`config.mk`:
```
export PLATFORM = ihp-sg13g2
export DESIGN_NAME = device_select_arbiter
export DESIGN_NICKNAME = d
export VERILOG_FILES = /design/src/rtl/device_sel_pkg.sv /design/src/rtl/hold_timer.sv /design/src/rtl/device_select_arbiter.sv
export SDC_FILE = /design/constraint.sdc
export NUM_CORES = 1
export LEC_CHECK = 0
export CORE_MARGIN = 25
export CORE_UTILIZATION = 56
export CTS_BUF_LIST = sg13g2_buf_8 sg13g2_buf_16
export CTS_CLUSTER_DIAMETER = 120
export DETAILED_ROUTE_END_ITERATION = 12
export DONT_BUFFER_PORTS = 1
export PLACE_DENSITY = 0.77
export SETUP_SLACK_MARGIN = 0.3
export SYNTH_ARGS = -nofsm -noshare
export SYNTH_HDL_FRONTEND = slang
export SYNTH_SLANG_ARGS = --single-unit
```
`constraint.sdc`:
```
create_clock -name i_clk -period 1.4 [get_ports i_clk]
set_input_delay 0.14 -clock i_clk [delete_from_list [all_inputs] [get_ports i_clk]]
set_output_delay 0.14 -clock i_clk [all_outputs]
set_load 0.01 [all_outputs]
```
`src/rtl/device_sel_pkg.sv`:
```
// Shared types and round-robin helpers for the display-owner arbiter.
// Latency: combinational helpers only.
// Backpressure: none.
package device_sel_pkg;

    typedef enum logic [1:0] {
        SEL_DEFAULT = 2'b00,
        SEL_NES     = 2'b01,
        SEL_PS2     = 2'b10,
        SEL_VCR     = 2'b11
    } device_sel_t;

    localparam int N_DEV = 3;

    // First requesting device found scanning from device index ptr (0=NES, 1=PS2, 2=VCR).
    function automatic device_sel_t rr_next(input logic [2:0] req, input logic [1:0] ptr);
        device_sel_t sel;
        logic [2:0]  pos;
        logic        found;
        sel   = SEL_DEFAULT;
        found = 1'b0;
        for (int i = 0; i < N_DEV; i++) begin
            pos = {1'b0, ptr} + 3'(i);
            if (pos >= 3'd3) begin
                pos = pos - 3'd3;
            end
            if (!found && req[pos]) begin
                found = 1'b1;
                sel   = device_sel_t'(2'(pos[1:0] + 2'd1));
            end
        end
        return sel;
    endfunction

    // One-hot request/pending bit for a selection; SEL_DEFAULT maps to no bit.
    function automatic logic [2:0] sel_mask(input device_sel_t sel);
        logic [2:0] m;
        case (sel)
            SEL_NES: m = 3'b001;
            SEL_PS2: m = 3'b010;
            SEL_VCR: m = 3'b100;
            default: m = 3'b000;
        endcase
        return m;
    endfunction

endpackage

```
`src/rtl/hold_timer.sv`:
```
// Idle countdown for the current display owner; expires when the count reaches zero.
// Latency: load/decrement visible one cycle after the control edge.
// Backpressure: none; load wins over decrement, count saturates at zero.
module hold_timer #(
    parameter int HOLD_CYCLES = 100_000_000
) (
    input  logic i_clk,
    input  logic i_reset,
    input  logic i_load,
    input  logic i_en,
    output logic o_expired
);

    localparam int TW = $clog2(HOLD_CYCLES + 1);
    localparam logic [TW-1:0] RELOAD = TW'(HOLD_CYCLES - 1);

    logic [TW-1:0] count;

    // Reload on owner activity, otherwise count down and stick at zero.
    always_ff @(posedge i_clk) begin
        if (i_reset) begin
            count <= '0;
        end else if (i_load) begin
            count <= RELOAD;
        end else if (i_en && (count != '0)) begin
            count <= count - TW'(1);
        end
    end

    assign o_expired = (count == '0);

endmodule

```
`src/rtl/device_select_arbiter.sv`:
```
// Grants LED/7-seg display ownership to one of NES/PS2/VCR by activity, round-robin.
// Latency: 1 cycle from sampled activity to o_sel; handover on expiry is a single edge.
// Backpressure: owner never preempted; other requests latch into o_pending until served.
module device_select_arbiter
    import device_sel_pkg::*;
#(
    parameter int HOLD_CYCLES = 100_000_000
) (
    input  logic       i_clk,
    input  logic       i_reset,
    input  logic [2:0] i_act,
    input  logic       i_manual,
    input  logic [1:0] i_sel_man,
    output logic [1:0] o_sel,
    output logic       o_busy,
    output logic [2:0] o_pending
);

    device_sel_t state;
    logic [1:0]  rr_ptr;

    logic [2:0]  own_mask;
    logic [2:0]  req_all;
    logic [2:0]  req_other;
    logic        owner_active;
    logic        timer_expired;
    logic        release_now;
    logic [1:0]  own_idx;
    logic [1:0]  after_idx;
    device_sel_t grant_sel;
    logic        timer_load;
    logic        timer_en;
    logic        timer_clr;

    assign own_mask     = sel_mask(state);
    assign req_all      = o_pending | i_act;
    assign req_other    = req_all & ~own_mask;
    assign owner_active = |(i_act & own_mask);
    assign release_now  = (state != SEL_DEFAULT) && !owner_active && timer_expired;
    assign own_idx      = 2'(state) - 2'd1;
    assign after_idx    = (own_idx == 2'd2) ? 2'd0 : own_idx + 2'd1;

    // Pick the next owner: from rr_ptr when idle, from just after the owner on release.
    always_comb begin
        grant_sel = SEL_DEFAULT;
        if (state == SEL_DEFAULT) begin
            grant_sel = rr_next(req_all, rr_ptr);
        end else if (release_now) begin
            grant_sel = rr_next(req_other, after_idx);
        end
    end

    // Manual mode parks the timer at zero; any new grant or owner activity reloads it.
    assign timer_clr  = i_reset | i_manual;
    assign timer_load = !i_manual && ((grant_sel != SEL_DEFAULT) || owner_active);
    assign timer_en   = !i_manual && (state != SEL_DEFAULT) && !owner_active;

    hold_timer #(
        .HOLD_CYCLES(HOLD_CYCLES)
    ) u_hold_timer (
        .i_clk    (i_clk),
        .i_reset  (timer_clr),
        .i_load   (timer_load),
        .i_en     (timer_en),
        .o_expired(timer_expired)
    );

    // Ownership FSM with registered select/busy/pending outputs and round-robin pointer.
    always_ff @(posedge i_clk) begin
        if (i_reset) begin
            state     <= SEL_DEFAULT;
            o_sel     <= 2'b00;
            o_busy    <= 1'b0;
            o_pending <= 3'b000;
            rr_ptr    <= 2'd0;
        end else if (i_manual) begin
            state     <= SEL_DEFAULT;
            o_sel     <= i_sel_man;
            o_busy    <= 1'b0;
            o_pending <= 3'b000;
        end else if (state == SEL_DEFAULT) begin
            state     <= grant_sel;
            o_sel     <= grant_sel;
            o_busy    <= (grant_sel != SEL_DEFAULT);
            o_pending <= req_all & ~sel_mask(grant_sel);
        end else if (release_now) begin
            rr_ptr    <= after_idx;
            state     <= grant_sel;
            o_sel     <= grant_sel;
            o_busy    <= (grant_sel != SEL_DEFAULT);
            o_pending <= req_other & ~sel_mask(grant_sel);
        end else begin
            o_pending <= req_other;
        end
    end

endmodule

```
==> results of run 1 <==
[synth_stat cells]
master	n	area, sq um
a21o_1	2	25.4
a21oi_1	29	263
a221oi_1	6	87.1
a22oi_1	3	32.5
and2_1	5	45.4
and3_1	4	50.8
buf_1	6	43.5
buf_2	3	27.2
buf_4	1	14.5
dfrbpq_1	37	1810
inv_1	11	59.9
inv_2	1	7.26
mux2_1	4	72.6
mux2_2	2	39.9
nand2_1	8	58.1
nand2b_1	8	72.6
nand3_1	11	99.8
nand3b_1	4	50.8
nand4_1	8	87.1
nor2_1	21	152
nor2b_1	6	54.4
nor3_1	13	118
nor4_1	7	76.2
nor4_2	3	65.3
o21ai_1	10	90.7
or2_1	5	45.4
or2_2	2	21.8
or3_2	1	14.5
or4_1	1	14.5
tiehi	1	7.26
xnor2_1	6	87.1
xor2_1	13	189
[layout make-up]
cell class,count,area (sq um)
Tie cell,37,269
Inverter,12,68.9
Clock buffer,9,212
Sequential cell,37,1820
Fill cell,243,1120
Multi-Input combinational cell,182,2120
Timing Repair Buffer,81,905
Clock inverter,7,38.1
[per-layer routing]
metal	vias to the layer above	GRT usage
Metal3	153	0.0876
Metal2	1048	0.175
Metal1	1093	-
Metal5	-	0
Metal4	2	0
[timing repair]
action,4_1_cts,5_1_grt
setup endpoints to repair,37,37
gates cloned,0,0
hold endpoints to repair,0,0
pin swaps,7,23
gates resized for setup,24,47
setup buffers,13,13
[path summary, 6_finish.rpt]
path,to,startpoint,slack (ns)
min,rr_ptr[1]$_SDFFE_PP0P_,i_reset,0.02
min reg2reg,o_busy$_SDFFE_PP0P_,o_busy$_SDFFE_PP0P_,0.35
max,o_sel[1]$_SDFFE_PP0P_,u_hold_timer.count[17]$_SDFFE_PP0P_,-0.16
max reg2reg,o_sel[1]$_SDFFE_PP0P_,u_hold_timer.count[17]$_SDFFE_PP0P_,-0.16
[cells in the final DEF, fill, tap and decap left out, types with 3 or more instances in the layout]
| cell | Yosys | final |
|---|---|---|
| and3_1 | 4 | 4 |
| o21ai_1 | 10 | 10 |
| buf_16 | 0 | 4 |
| nor4_1 | 7 | 3 |
| nor4_2 | 3 | 7 |
| buf_1 | 6 | 56 |
| nand2_1 | 8 | 7 |
| or2_1 | 5 | 5 |
| xnor2_1 | 6 | 6 |
| mux2_1 | 4 | 4 |
| a22oi_1 | 3 | 3 |
| nor2b_1 | 6 | 4 |
| nand3b_1 | 4 | 4 |
| a221oi_1 | 6 | 6 |
| nand2b_1 | 8 | 7 |
| nand3_1 | 11 | 11 |
| nor3_1 | 13 | 10 |
| xor2_1 | 13 | 13 |
| buf_8 | 0 | 17 |
| dfrbpq_1 | 37 | 32 |
| nor2_1 | 21 | 16 |
| tiehi | 1 | 37 |
| inv_1 | 11 | 17 |
| a21oi_1 | 29 | 10 |
| dfrbpq_2 | 0 | 5 |
| a21oi_2 | 0 | 19 |
| nor2_2 | 0 | 5 |
| and2_1 | 5 | 3 |
| nand4_1 | 8 | 8 |
| nor3_2 | 0 | 3 |
| buf_2 | 3 | 11 |
[power by group through the flow]
stage	combinational [uW]	sequential [uW]	clock, uW
after CTS	473	1560	806
after detailed placement	402	1570	0
after global placement	392	1570	0
after global routing	702	1560	867
final	653	1560	812
after floorplan	259	1570	0
[metrics by stage]
| step | total power [uW] | util | cells | setup slack (ns) | setup TNS [ns] |
|---|---|---|---|---|---|
| after floorplan | 1830 | - | 278 | 0.0181 | 0 |
| after global placement | 1960 | 0.690 | 323 | -0.0599 | -0.631 |
| after detailed placement | 1970 | 0.690 | 323 | -0.110 | -1.33 |
| after CTS | 2840 | 0.762 | 352 | -0.0545 | -0.840 |
| after global routing | 3130 | 0.829 | 365 | -0.244 | -5.78 |
| final | 3030 | 0.829 | 365 | -0.163 | -3.17 |
[logic make-up after synthesis]
group / count (synthesis) / synth area share
AOI/OAI and AO/OA: 50 / 0.128
other: 1 / 0.00187
xor gates and xnor gates: 19 / 0.0710
and+or+nand+nor: 107 / 0.264
muxes: 6 / 0.0289
DFF: 37 / 0.466
buffers and inverters: 22 / 0.0392
[flip-flops by register name, summed over array words and instances, names as in the netlist]
register	cells
rr_ptr	2
o_pending	3
state	2
o_sel	2
u_hold_timer.count	27
o_busy	1
[worst max-delay path, delay by kind of cell, from the launching register on]
kind,cells,cell delay [ns]
buf+inv,3,0.33
compound gates,2,0.37
flops,1,0.18
simple gates,3,0.54
==> summary.md, run 1 <==
| Metric | Value |
|---|---|
| Fin crit period | `1.56 ns` |
| Pint | `2340 uW` |
| Syn. warnings | `1` |
| Gr ovfl total | `0` |
| Worst setup margin | `-0.163 ns` |
| Yosys cell types | `32` |
| CP cell instances | `nor4_2 -> nand4_1 -> buf_1 -> or4_1 -> a221oi_1 -> buf_2 -> inv_2 -> a221oi_1` |
| Well Taps | `0` |
| CTS clk-pin slew, worst paths | `0.03 ns` |
| Sink Count | `37` |
| Initial DRC count | `254` |
| P&R area growth vs syn | `39.9%` |
| Clock Tree Buf Depth | `2` |
| Worst stage delay on the critical path | `0.24 ns` |
| Reg2reg path depth | `8` |
| CTS Hold Buffers Added | `0` |
| Std-Cell Rows | `21` |
| Rel. slew slack | `0.899` |
| Yosys reg bits | `37` |
| Num CTS Buffers | `9` |
| Critical Path Fanout Max | `4` |
| Max-fanout violation count | `0` |
| Routed wire length per instance | `25.5 microns` |
| Endpoints failing hold | `0` |
| Pleak | `0.112 uW` |
| IO Pins | `14` |
| Placed Area | `0.00453 sq mm` |
| Part of the power in the clock network | `0.269` |
| IO buf count | `0` |
| Gpl congestion | `0.458` |
| Gr usage total | `0.0630` |
| Chip height | `133 microns` |
| Least-Margin Pin Slew | `0.253 ns` |
| P_sw | `689 uW` |
| CP Data Required Time | `1.43 ns` |
| DR vias/cell | `6.29` |
| Startpoint Class | `flop` |
| Critical Setup Path Class | `reg2reg` |
| Core box area | `0.00655 sq mm` |
| Status | `complete, but fails checks` |
| Register area share after synthesis | `0.466` |
| Nets | `368` |
| CP max-delay cell | `a221oi_1` |
| Hold depth | `1` |
| Avg Synthesized Cell Area | `16.1 sq um` |
| Peak VDD IR | `4970 uV` |
| Netlist Area Pre-Place | `0.00389 sq mm` |
| Antenna violation net count after detailed routing | `0` |
| First-pass detailed-route iteration total | `4` |
| Sw frac | `0.228` |
| Top cell by count, worst path | `a221oi_1` |
| Via count of the routed design | `2296` |
| Worst hold slack | `0.0158 ns` |
| Drt total wl | `9.29 mm` |
| Die area | `0.0178 sq mm` |
| # DRC | `0` |
| Worst Hold Class | `in2reg` |
| Flop pwr share | `0.516` |
| Max Cap Viol | `0` |
| Antenna diode count | `0` |
| Layout cell share with drive strength beyond 1 | `0.236` |
| Setup crit end kind | `flop` |
| Arrival time at the worst endpoint | `1.59 ns` |
| WL Metal2 | `4.78 mm` |
| Vias in the first global route | `2082` |
| # setup viols final | `36` |
| Max frequency | `640 MHz` |
| CTS tree | `built` |
| Power Dens Cells | `557 mW/mm^2` |
| H-tree levels | `3` |
| Die X | `133 microns` |
| WL Metal4 | `997 microns` |
| Worst skew pair latency | `0.18 ns` |
| Failing checks | `setup timing` |
| Post-DP HPWL | `5.72 mm` |
| Initial cell density of the core | `0.593` |
| Initial antenna violation count | `0` |
| Clock Skews | `0.00870 ns` |
| CTS root buf | `buf_8` |
| First-pass GRT wire length | `12.8 mm` |
| Logic pwr share | `0.216` |
| Metal3 wire len | `3.51 mm` |
| Largest net degree at the start of global routing | `14` |
| Top Metal Used | `Metal5` |
| Cells after Synth | `242` |
| Post-route design area | `0.00544 sq mm` |
| Slew Limit Fails | `0` |
| RSZ-0062 raised after global routing | `yes` |
| Tcrit/Tclk final | `1.12` |
Power figures use the tool's default switching activity.
==> run 2: changes to the inputs <==
CELL_PAD_IN_SITES_DETAIL_PLACEMENT = 1   (was not set)
CELL_PAD_IN_SITES_GLOBAL_PLACEMENT = 1   (was not set)
CORE_UTILIZATION = 45   (was 56)
PLACE_DENSITY = not set   (was 0.77)
PLACE_DENSITY_LB_ADDON = 0.1   (was not set)
==> summary.md, run 2 (synthesis results as in run 1) <==
| Metric | Value |
|---|---|
| Antenna diode count | `0 (unchanged)` |
| Sink Count | `37 (unchanged)` |
| IO buf count | `0 (unchanged)` |
| Rel. slew slack | `0.896 (-0.00294)` |
| Nets | `352 (-4.3%)` |
| Setup crit end kind | `flop` |
| FF-to-FF End | `u_hold_timer.count[15]$_SDFFE_PP0P_` |
| First-pass detailed-route iteration total | `4 (unchanged)` |
| Num CTS Buffers | `9 (unchanged)` |
| Via count of the routed design | `1974 (-14%)` |
| Core box area | `0.00836 sq mm (+28%)` |
| CP max-delay cell | `a221oi_1` |
| DR vias/cell | `5.66 (-10%)` |
| Peak VDD IR | `4280 uV (-14%)` |
| Non-Filler Instances | `349 (-4.4%)` |
| IO Pins | `14 (unchanged)` |
| Worst stage delay on the critical path | `0.20 ns (-0.04 ns)` |
| Layout cell share with drive strength beyond 1 | `0.192 (-0.0436)` |
| Endpoints failing hold | `0 (unchanged)` |
| Fin crit period | `1.51 ns (-0.0512 ns)` |
| RR Startpoint | `u_hold_timer.count[19]$_SDFFE_PP0P_` |
| Final core occ | `0.611 (-0.218)` |
| # fillers | `566 (+130%)` |
| First-pass GRT wire length | `13.2 mm (+3.3%)` |
| Largest Register | `u_hold_timer.count` |
| Critical Setup Path Class | `reg2reg` |
| Reg2reg path depth | `9 (+1)` |
| Drt total wl | `8.14 mm (-12%)` |
| Buf/Inv on CP | `3 (unchanged)` |
| CTS Hold Buffers Added | `0 (unchanged)` |
| CP cell instances | `nor4_2 -> nand4_1 -> buf_2 -> or3_2 -> a221oi_1 -> nor2b_1 -> buf_8 -> buf_8 -> a21oi_1` |
| Worst skew pair latency | `0.17 ns (about the same)` |
| Initial antenna violation count | `0 (unchanged)` |
| Post-DP HPWL | `6.09 mm (+6.5%)` |
| Gr ovfl total | `0 (unchanged)` |
| H-tree levels | `3 (unchanged)` |
| RSZ-0062 raised after global routing | `yes` |
| Initial cell density of the core | `0.465 (-0.128)` |
| Top cell by count, worst path | `buf_8` |
| Largest register FFs | `27 (unchanged)` |
| Reg2reg setup slack | `-0.11 ns (+0.05 ns)` |
| Arrival time at the worst endpoint | `1.56 ns (-0.03 ns)` |
| Clock Skews | `0.00219 ns (-0.00651 ns)` |
| CTS tree | `built` |
| Chip height | `143 microns (+7.2%)` |
| Largest delay contributor family on the critical path | `simple AND/OR/NAND/NOR gates` |
| Well Taps | `0 (unchanged)` |
| Max frequency | `661 MHz (+3.4%)` |
| Gr usage total | `0.0596 (-0.00339)` |
| Initial DRC count | `80 (-69%)` |
| Critical Path Fanout Max | `7 (+3)` |
| # setup viols final | `35 (-2.8%)` |
| Antenna violation net count after detailed routing | `0 (unchanged)` |
| P&R area growth vs syn | `31.5%` |
| DP Cell Count | `325 (+0.62%)` |
| Worst setup margin | `-0.112 ns (+0.0512 ns)` |
| Post-route design area | `0.00511 sq mm (-6.0%)` |
| Hold endpoint | `rr_ptr[0]$_SDFFE_PP0P_` |
| Largest net degree at the start of global routing | `14 (unchanged)` |
| Failing checks | `setup timing` |
| Startpoint Class | `flop` |
| Biggest regs | `u_hold_timer.count (27), o_pending (3)` |
| Status | `complete, but fails checks` |
| Slew Limit Fails | `0 (unchanged)` |
| Max Cap Viol | `0 (unchanged)` |
| Least-Margin Pin Slew | `0.260 ns (+0.00737 ns)` |
| Placed Area | `0.00458 sq mm (+1.1%)` |
| Std-Cell Rows | `24 (+14%)` |
| Gpl congestion | `0.473 (+3.2%)` |
| Vias in the first global route | `2162 (+3.8%)` |
| Die area | `0.0204 sq mm (+15%)` |
| Most frequent cells in the layout | `buf_1, tiehi, dfrbpq_1` |
| Hold depth | `1 (unchanged)` |
| Hold path start | `i_reset` |
| Die X | `143 microns (+7.2%)` |
| Tcrit/Tclk final | `1.08 (-0.0366)` |
| Routed wire length per instance | `23.3 microns (-8.4%)` |
| Power Dens Cells | `563 mW/mm^2 (+1.1%)` |
| Worst hold slack | `0.0194 ns (+0.00362 ns)` |
| Worst Hold Class | `in2reg` |
| CTS root buf | `buf_8` |
| Pleak | `0.193 uW (+71%)` |
| Commonest non-fill, non-tap cell in the layout | `buf_1` |
| Clock Tree Buf Depth | `2 (unchanged)` |
| # DRC | `0 (unchanged)` |
| CP Data Required Time | `1.44 ns (about the same)` |
| Max-fanout violation count | `0 (unchanged)` |
| CTS clk-pin slew, worst paths | `0.03 ns (about the same)` |
run 2: cell count changes in the layout (fill, tap and decap cells not counted), moves of 3 or more:
cell,delta
nor3_2,-3
buf_1,-11
nor2_1,+3
nor3_1,+3
nor2_2,-3
buf_16,-3
run 2: how the worst max path moves through the flow:
stage	startpoint	to	slack (ns)	depth (start not counted)
3_3_place_gp	u_hold_timer.count[19]$_SDFFE_PP0P_	u_hold_timer.count[4]$_SDFFE_PP0P_	-0.11	8
5_1_grt	u_hold_timer.count[19]$_SDFFE_PP0P_	u_hold_timer.count[21]$_SDFFE_PP0P_	-0.21	9
4_1_cts	u_hold_timer.count[19]$_SDFFE_PP0P_	u_hold_timer.count[22]$_SDFFE_PP0P_	-0.09	9
3_5_place_dp	u_hold_timer.count[19]$_SDFFE_PP0P_	u_hold_timer.count[4]$_SDFFE_PP0P_	-0.17	8
2_1_floorplan	state[1]$_SDFFE_PP0P_	o_sel[1]$_SDFFE_PP0P_	0.02	7
6_report	u_hold_timer.count[19]$_SDFFE_PP0P_	u_hold_timer.count[15]$_SDFFE_PP0P_	-0.11	9
run 2: cell type report:
cell class	instances	area, sq um	share of cell area
multi-input cells	182	2060	0.404
clock buffers	9	212	0.0415
clock inverters	7	38.1	0.00746
repair buffers	65	642	0.126
flip-flops and latches	37	1820	0.356
tie cells	37	269	0.0526
inverters	12	67.1	0.0131
run 2: through the flow:
| stage | worst slack (ns) | power, uW | TNS (ns) |
|---|---|---|---|
| after detailed placement | -0.168 | 1990 | -3.82 |
| after global routing | -0.206 | 3000 | -6.17 |
| after global placement | -0.109 | 1990 | -2.07 |
| after CTS | -0.0905 | 2850 | -2.14 |
| after floorplan | 0.0181 | 1830 | 0 |
| final | -0.112 | 2870 | -2.64 |
run 2: what timing repair did:
action                                  in CTS  in global routing
endpoints found under the hold margin        0                  0
gates cloned                                 0                  0
resized for setup                           21                 17
endpoints found under the setup margin      37                 37
pin swaps                                    5                  9
setup buffers                                6                  2
run 2: routing by layer:
metal	track usage	up-vias	routed length (microns)
Metal3	0.0977	26	3710
Metal5	0	-	0
Metal4	0.00279	0	150
Metal1	-	1062	-
Metal2	0.143	886	4280
run 2: power breakdown:
| group | switching, uW | internal (uW) |
|---|---|---|
| clock | 305 | 487 |
| sequential | 34.2 | 1520 |
| combinational | 276 | 251 |
==> run 3: changes to the inputs <==
PLACE_DENSITY = 0.82   (was not set)
PLACE_DENSITY_LB_ADDON = not set   (was 0.1)
==> summary.md, run 3 (synthesis results as in run 1) <==
| Metric | Value |
|---|---|
| Rel. slew slack | `0.873 (-0.0231)` |
| Gpl congestion | `0.475 (+0.57%)` |
| H-tree levels | `3 (unchanged)` |
| Die X | `143 microns (unchanged)` |
| Critical Path Fanout Max | `8 (+1)` |
| First-pass GRT wire length | `14.0 mm (+6.1%)` |
| Post-route design area | `0.00525 sq mm (+2.8%)` |
| Grt Metal2 use | `0.175 (+0.0313)` |
| Tcrit/Tclk final | `1.09 (+0.00544)` |
| RR Startpoint | `u_hold_timer.count[2]$_SDFFE_PP0P_` |
| Worst Hold Class | `in2reg` |
| # setup viols final | `35 (unchanged)` |
| Initial DRC count | `130 (+63%)` |
| # DRC | `0 (unchanged)` |
| Slew Limit Fails | `0 (unchanged)` |
| Num CTS Buffers | `9 (unchanged)` |
| Hold depth | `1 (unchanged)` |
| Initial cell density of the core | `0.465 (unchanged)` |
| Layout cell share with drive strength beyond 1 | `0.208 (+0.0162)` |
| Max frequency | `658 MHz (-0.50%)` |
| CTS tree | `built` |
| Gr ovfl total | `0 (unchanged)` |
| Endpoints failing hold | `0 (unchanged)` |
| Status | `complete, but fails checks` |
| Via count of the routed design | `2146 (+8.7%)` |
| Final core occ | `0.628 (+0.0174)` |
| Clock Tree Buf Depth | `2 (unchanged)` |
| CTS root buf | `buf_8` |
| Arrival time at the worst endpoint | `1.56 ns (about the same)` |
| Hold endpoint | `rr_ptr[1]$_SDFFE_PP0P_` |
| Buf/Inv on CP | `2 (-1)` |
| Gr usage total | `0.0630 (+0.00343)` |
| IO buf count | `0 (unchanged)` |
| Sink Count | `37 (unchanged)` |
| Well Taps | `0 (unchanged)` |
| Worst hold slack | `0.0197 ns (+0.000332 ns)` |
| FF-to-FF End | `u_hold_timer.count[24]$_SDFFE_PP0P_` |
| CTS clk-pin slew, worst paths | `0.03 ns (about the same)` |
| Tot Pwr | `2910 uW (+1.1%)` |
| Biggest regs | `u_hold_timer.count (27), o_pending (3)` |
| Failing checks | `setup timing` |
| Chip height | `143 microns (unchanged)` |
| Core box area | `0.00836 sq mm (unchanged)` |
| Worst setup margin | `-0.119 ns (-0.00761 ns)` |
| Largest Register | `u_hold_timer.count` |
| Antenna diode count | `0 (unchanged)` |
| Routed wire length per instance | `25.9 microns (+11%)` |
| DR vias/cell | `5.88 (+3.9%)` |
| P&R area growth vs syn | `35.2%` |
| Max Cap Viol | `0 (unchanged)` |
| Clock Skews | `0.00464 ns (+0.00245 ns)` |
| Fin crit period | `1.52 ns (+0.00761 ns)` |
| Startpoint Class | `flop` |
| Commonest non-fill, non-tap cell in the layout | `buf_1` |
| Max-fanout violation count | `0 (unchanged)` |
| Pleak | `0.179 uW (-7.2%)` |
| CP Data Required Time | `1.44 ns (about the same)` |
| Setup crit end kind | `flop` |
| Top cell by count, worst path | `nor4_2` |
| Most frequent cells in the layout | `buf_1, tiehi, dfrbpq_1` |
| Critical Setup Path Class | `reg2reg` |
| Busiest grt layer | `Metal2` |
| Hold path start | `i_reset` |
| Die area | `0.0204 sq mm (unchanged)` |
| Placed Area | `0.00449 sq mm (-1.8%)` |
| Peak VDD IR | `4070 uV (-4.9%)` |
| Least-Margin Pin Slew | `0.318 ns (+0.0578 ns)` |
| Drt total wl | `9.44 mm (+16%)` |
| CP cell instances | `nor4_2 -> nand2b_1 -> nor4_2 -> buf_2 -> buf_1 -> nand3_1 -> mux2_1 -> a21oi_2` |
| First-pass detailed-route iteration total | `4 (unchanged)` |
| Antenna violation net count after detailed routing | `0 (unchanged)` |
| RSZ-0062 raised after global routing | `yes` |
| Nets | `368 (+4.5%)` |
| GR Util Metal4 | `0 (-0.00279)` |
| # fillers | `579 (+2.3%)` |
| Sum Neg Setup Slack | `-2.72 ns (-0.0753 ns)` |
| Largest net degree at the start of global routing | `14 (unchanged)` |
| Initial antenna violation count | `0 (unchanged)` |
| Worst skew pair latency | `0.17 ns (about the same)` |
| Std-Cell Rows | `24 (unchanged)` |
| CTS Hold Buffers Added | `0 (unchanged)` |
| Largest register FFs | `27 (unchanged)` |
| Metal3 Track Usage GR | `0.0880 (-0.00970)` |
| Post-DP HPWL | `6.27 mm (+2.9%)` |
| CP max-delay cell | `nor4_2` |
| IO Pins | `14 (unchanged)` |
| Largest delay contributor family on the critical path | `simple AND/OR/NAND/NOR gates` |
| Reg2reg setup slack | `-0.12 ns (about the same)` |
| Vias in the first global route | `2174 (+0.56%)` |
| Power Dens Cells | `553 mW/mm^2 (-1.7%)` |
| Worst stage delay on the critical path | `0.23 ns (+0.03 ns)` |
| Reg2reg path depth | `8 (-1)` |
run 3: changes by cell type in the layout (fill, tap and decap cells not counted), moves of 4 or more:
cell,previous run,this run
buf_1,45,59
nor3_2,0,5
a21oi_1,11,15
nor3_1,13,8
a21oi_2,18,14
run 3: metrics by stage:
stage / worst slack, ns / std cells
finish: -0.119 / 365
global route: -0.235 / 365
CTS: -0.0737 / 353
detailed placement: -0.0783 / 321
global placement: -0.0229 / 321
floorplan: 0.0181 / 278
run 3: how the worst max path moves through the flow:
stage / cells past startpoint / to / startpoint / slack [ns]
final: 8 / u_hold_timer.count[24]$_SDFFE_PP0P_ / u_hold_timer.count[2]$_SDFFE_PP0P_ / -0.12
after global routing: 8 / u_hold_timer.count[24]$_SDFFE_PP0P_ / u_hold_timer.count[1]$_SDFFE_PP0P_ / -0.24
after CTS: 7 / u_hold_timer.count[6]$_SDFFE_PP0P_ / u_hold_timer.count[18]$_SDFFE_PP0P_ / -0.07
after detailed placement: 7 / u_hold_timer.count[19]$_SDFFE_PP0P_ / u_hold_timer.count[18]$_SDFFE_PP0P_ / -0.08
after global placement: 7 / u_hold_timer.count[17]$_SDFFE_PP0P_ / u_hold_timer.count[18]$_SDFFE_PP0P_ / -0.02
after floorplan: 7 / o_sel[1]$_SDFFE_PP0P_ / state[1]$_SDFFE_PP0P_ / 0.02
run 3: layer usage:
layer   vias to the layer above  wire, microns
Metal3                       69           3560
Metal1                     1093              -
Metal5                        -             21
Metal4                        3            489
Metal2                      981           5370
run 3: cell type report:
type | instances | area, sq um | area share
repair buffers | 81 | 749 | 0.143
clock buffers | 9 | 212 | 0.0404
clock inverters | 7 | 38.1 | 0.00725
inverters | 12 | 68.9 | 0.0131
flip-flops and latches | 37 | 1820 | 0.347
tie cells | 37 | 269 | 0.0511
multi-input cells | 182 | 2100 | 0.399
run 3: report_power, final:
part	switching, uW	total, uW	internal, uW
registers	35.8	1560	1520
logic	306	559	252
clock network	301	788	487
run 3: what timing repair did:
action	CTS	global route
resized for setup	16	38
endpoints found under the setup margin	37	37
setup buffers	16	12
pin swaps	11	17
hold endpoints to repair	0	0
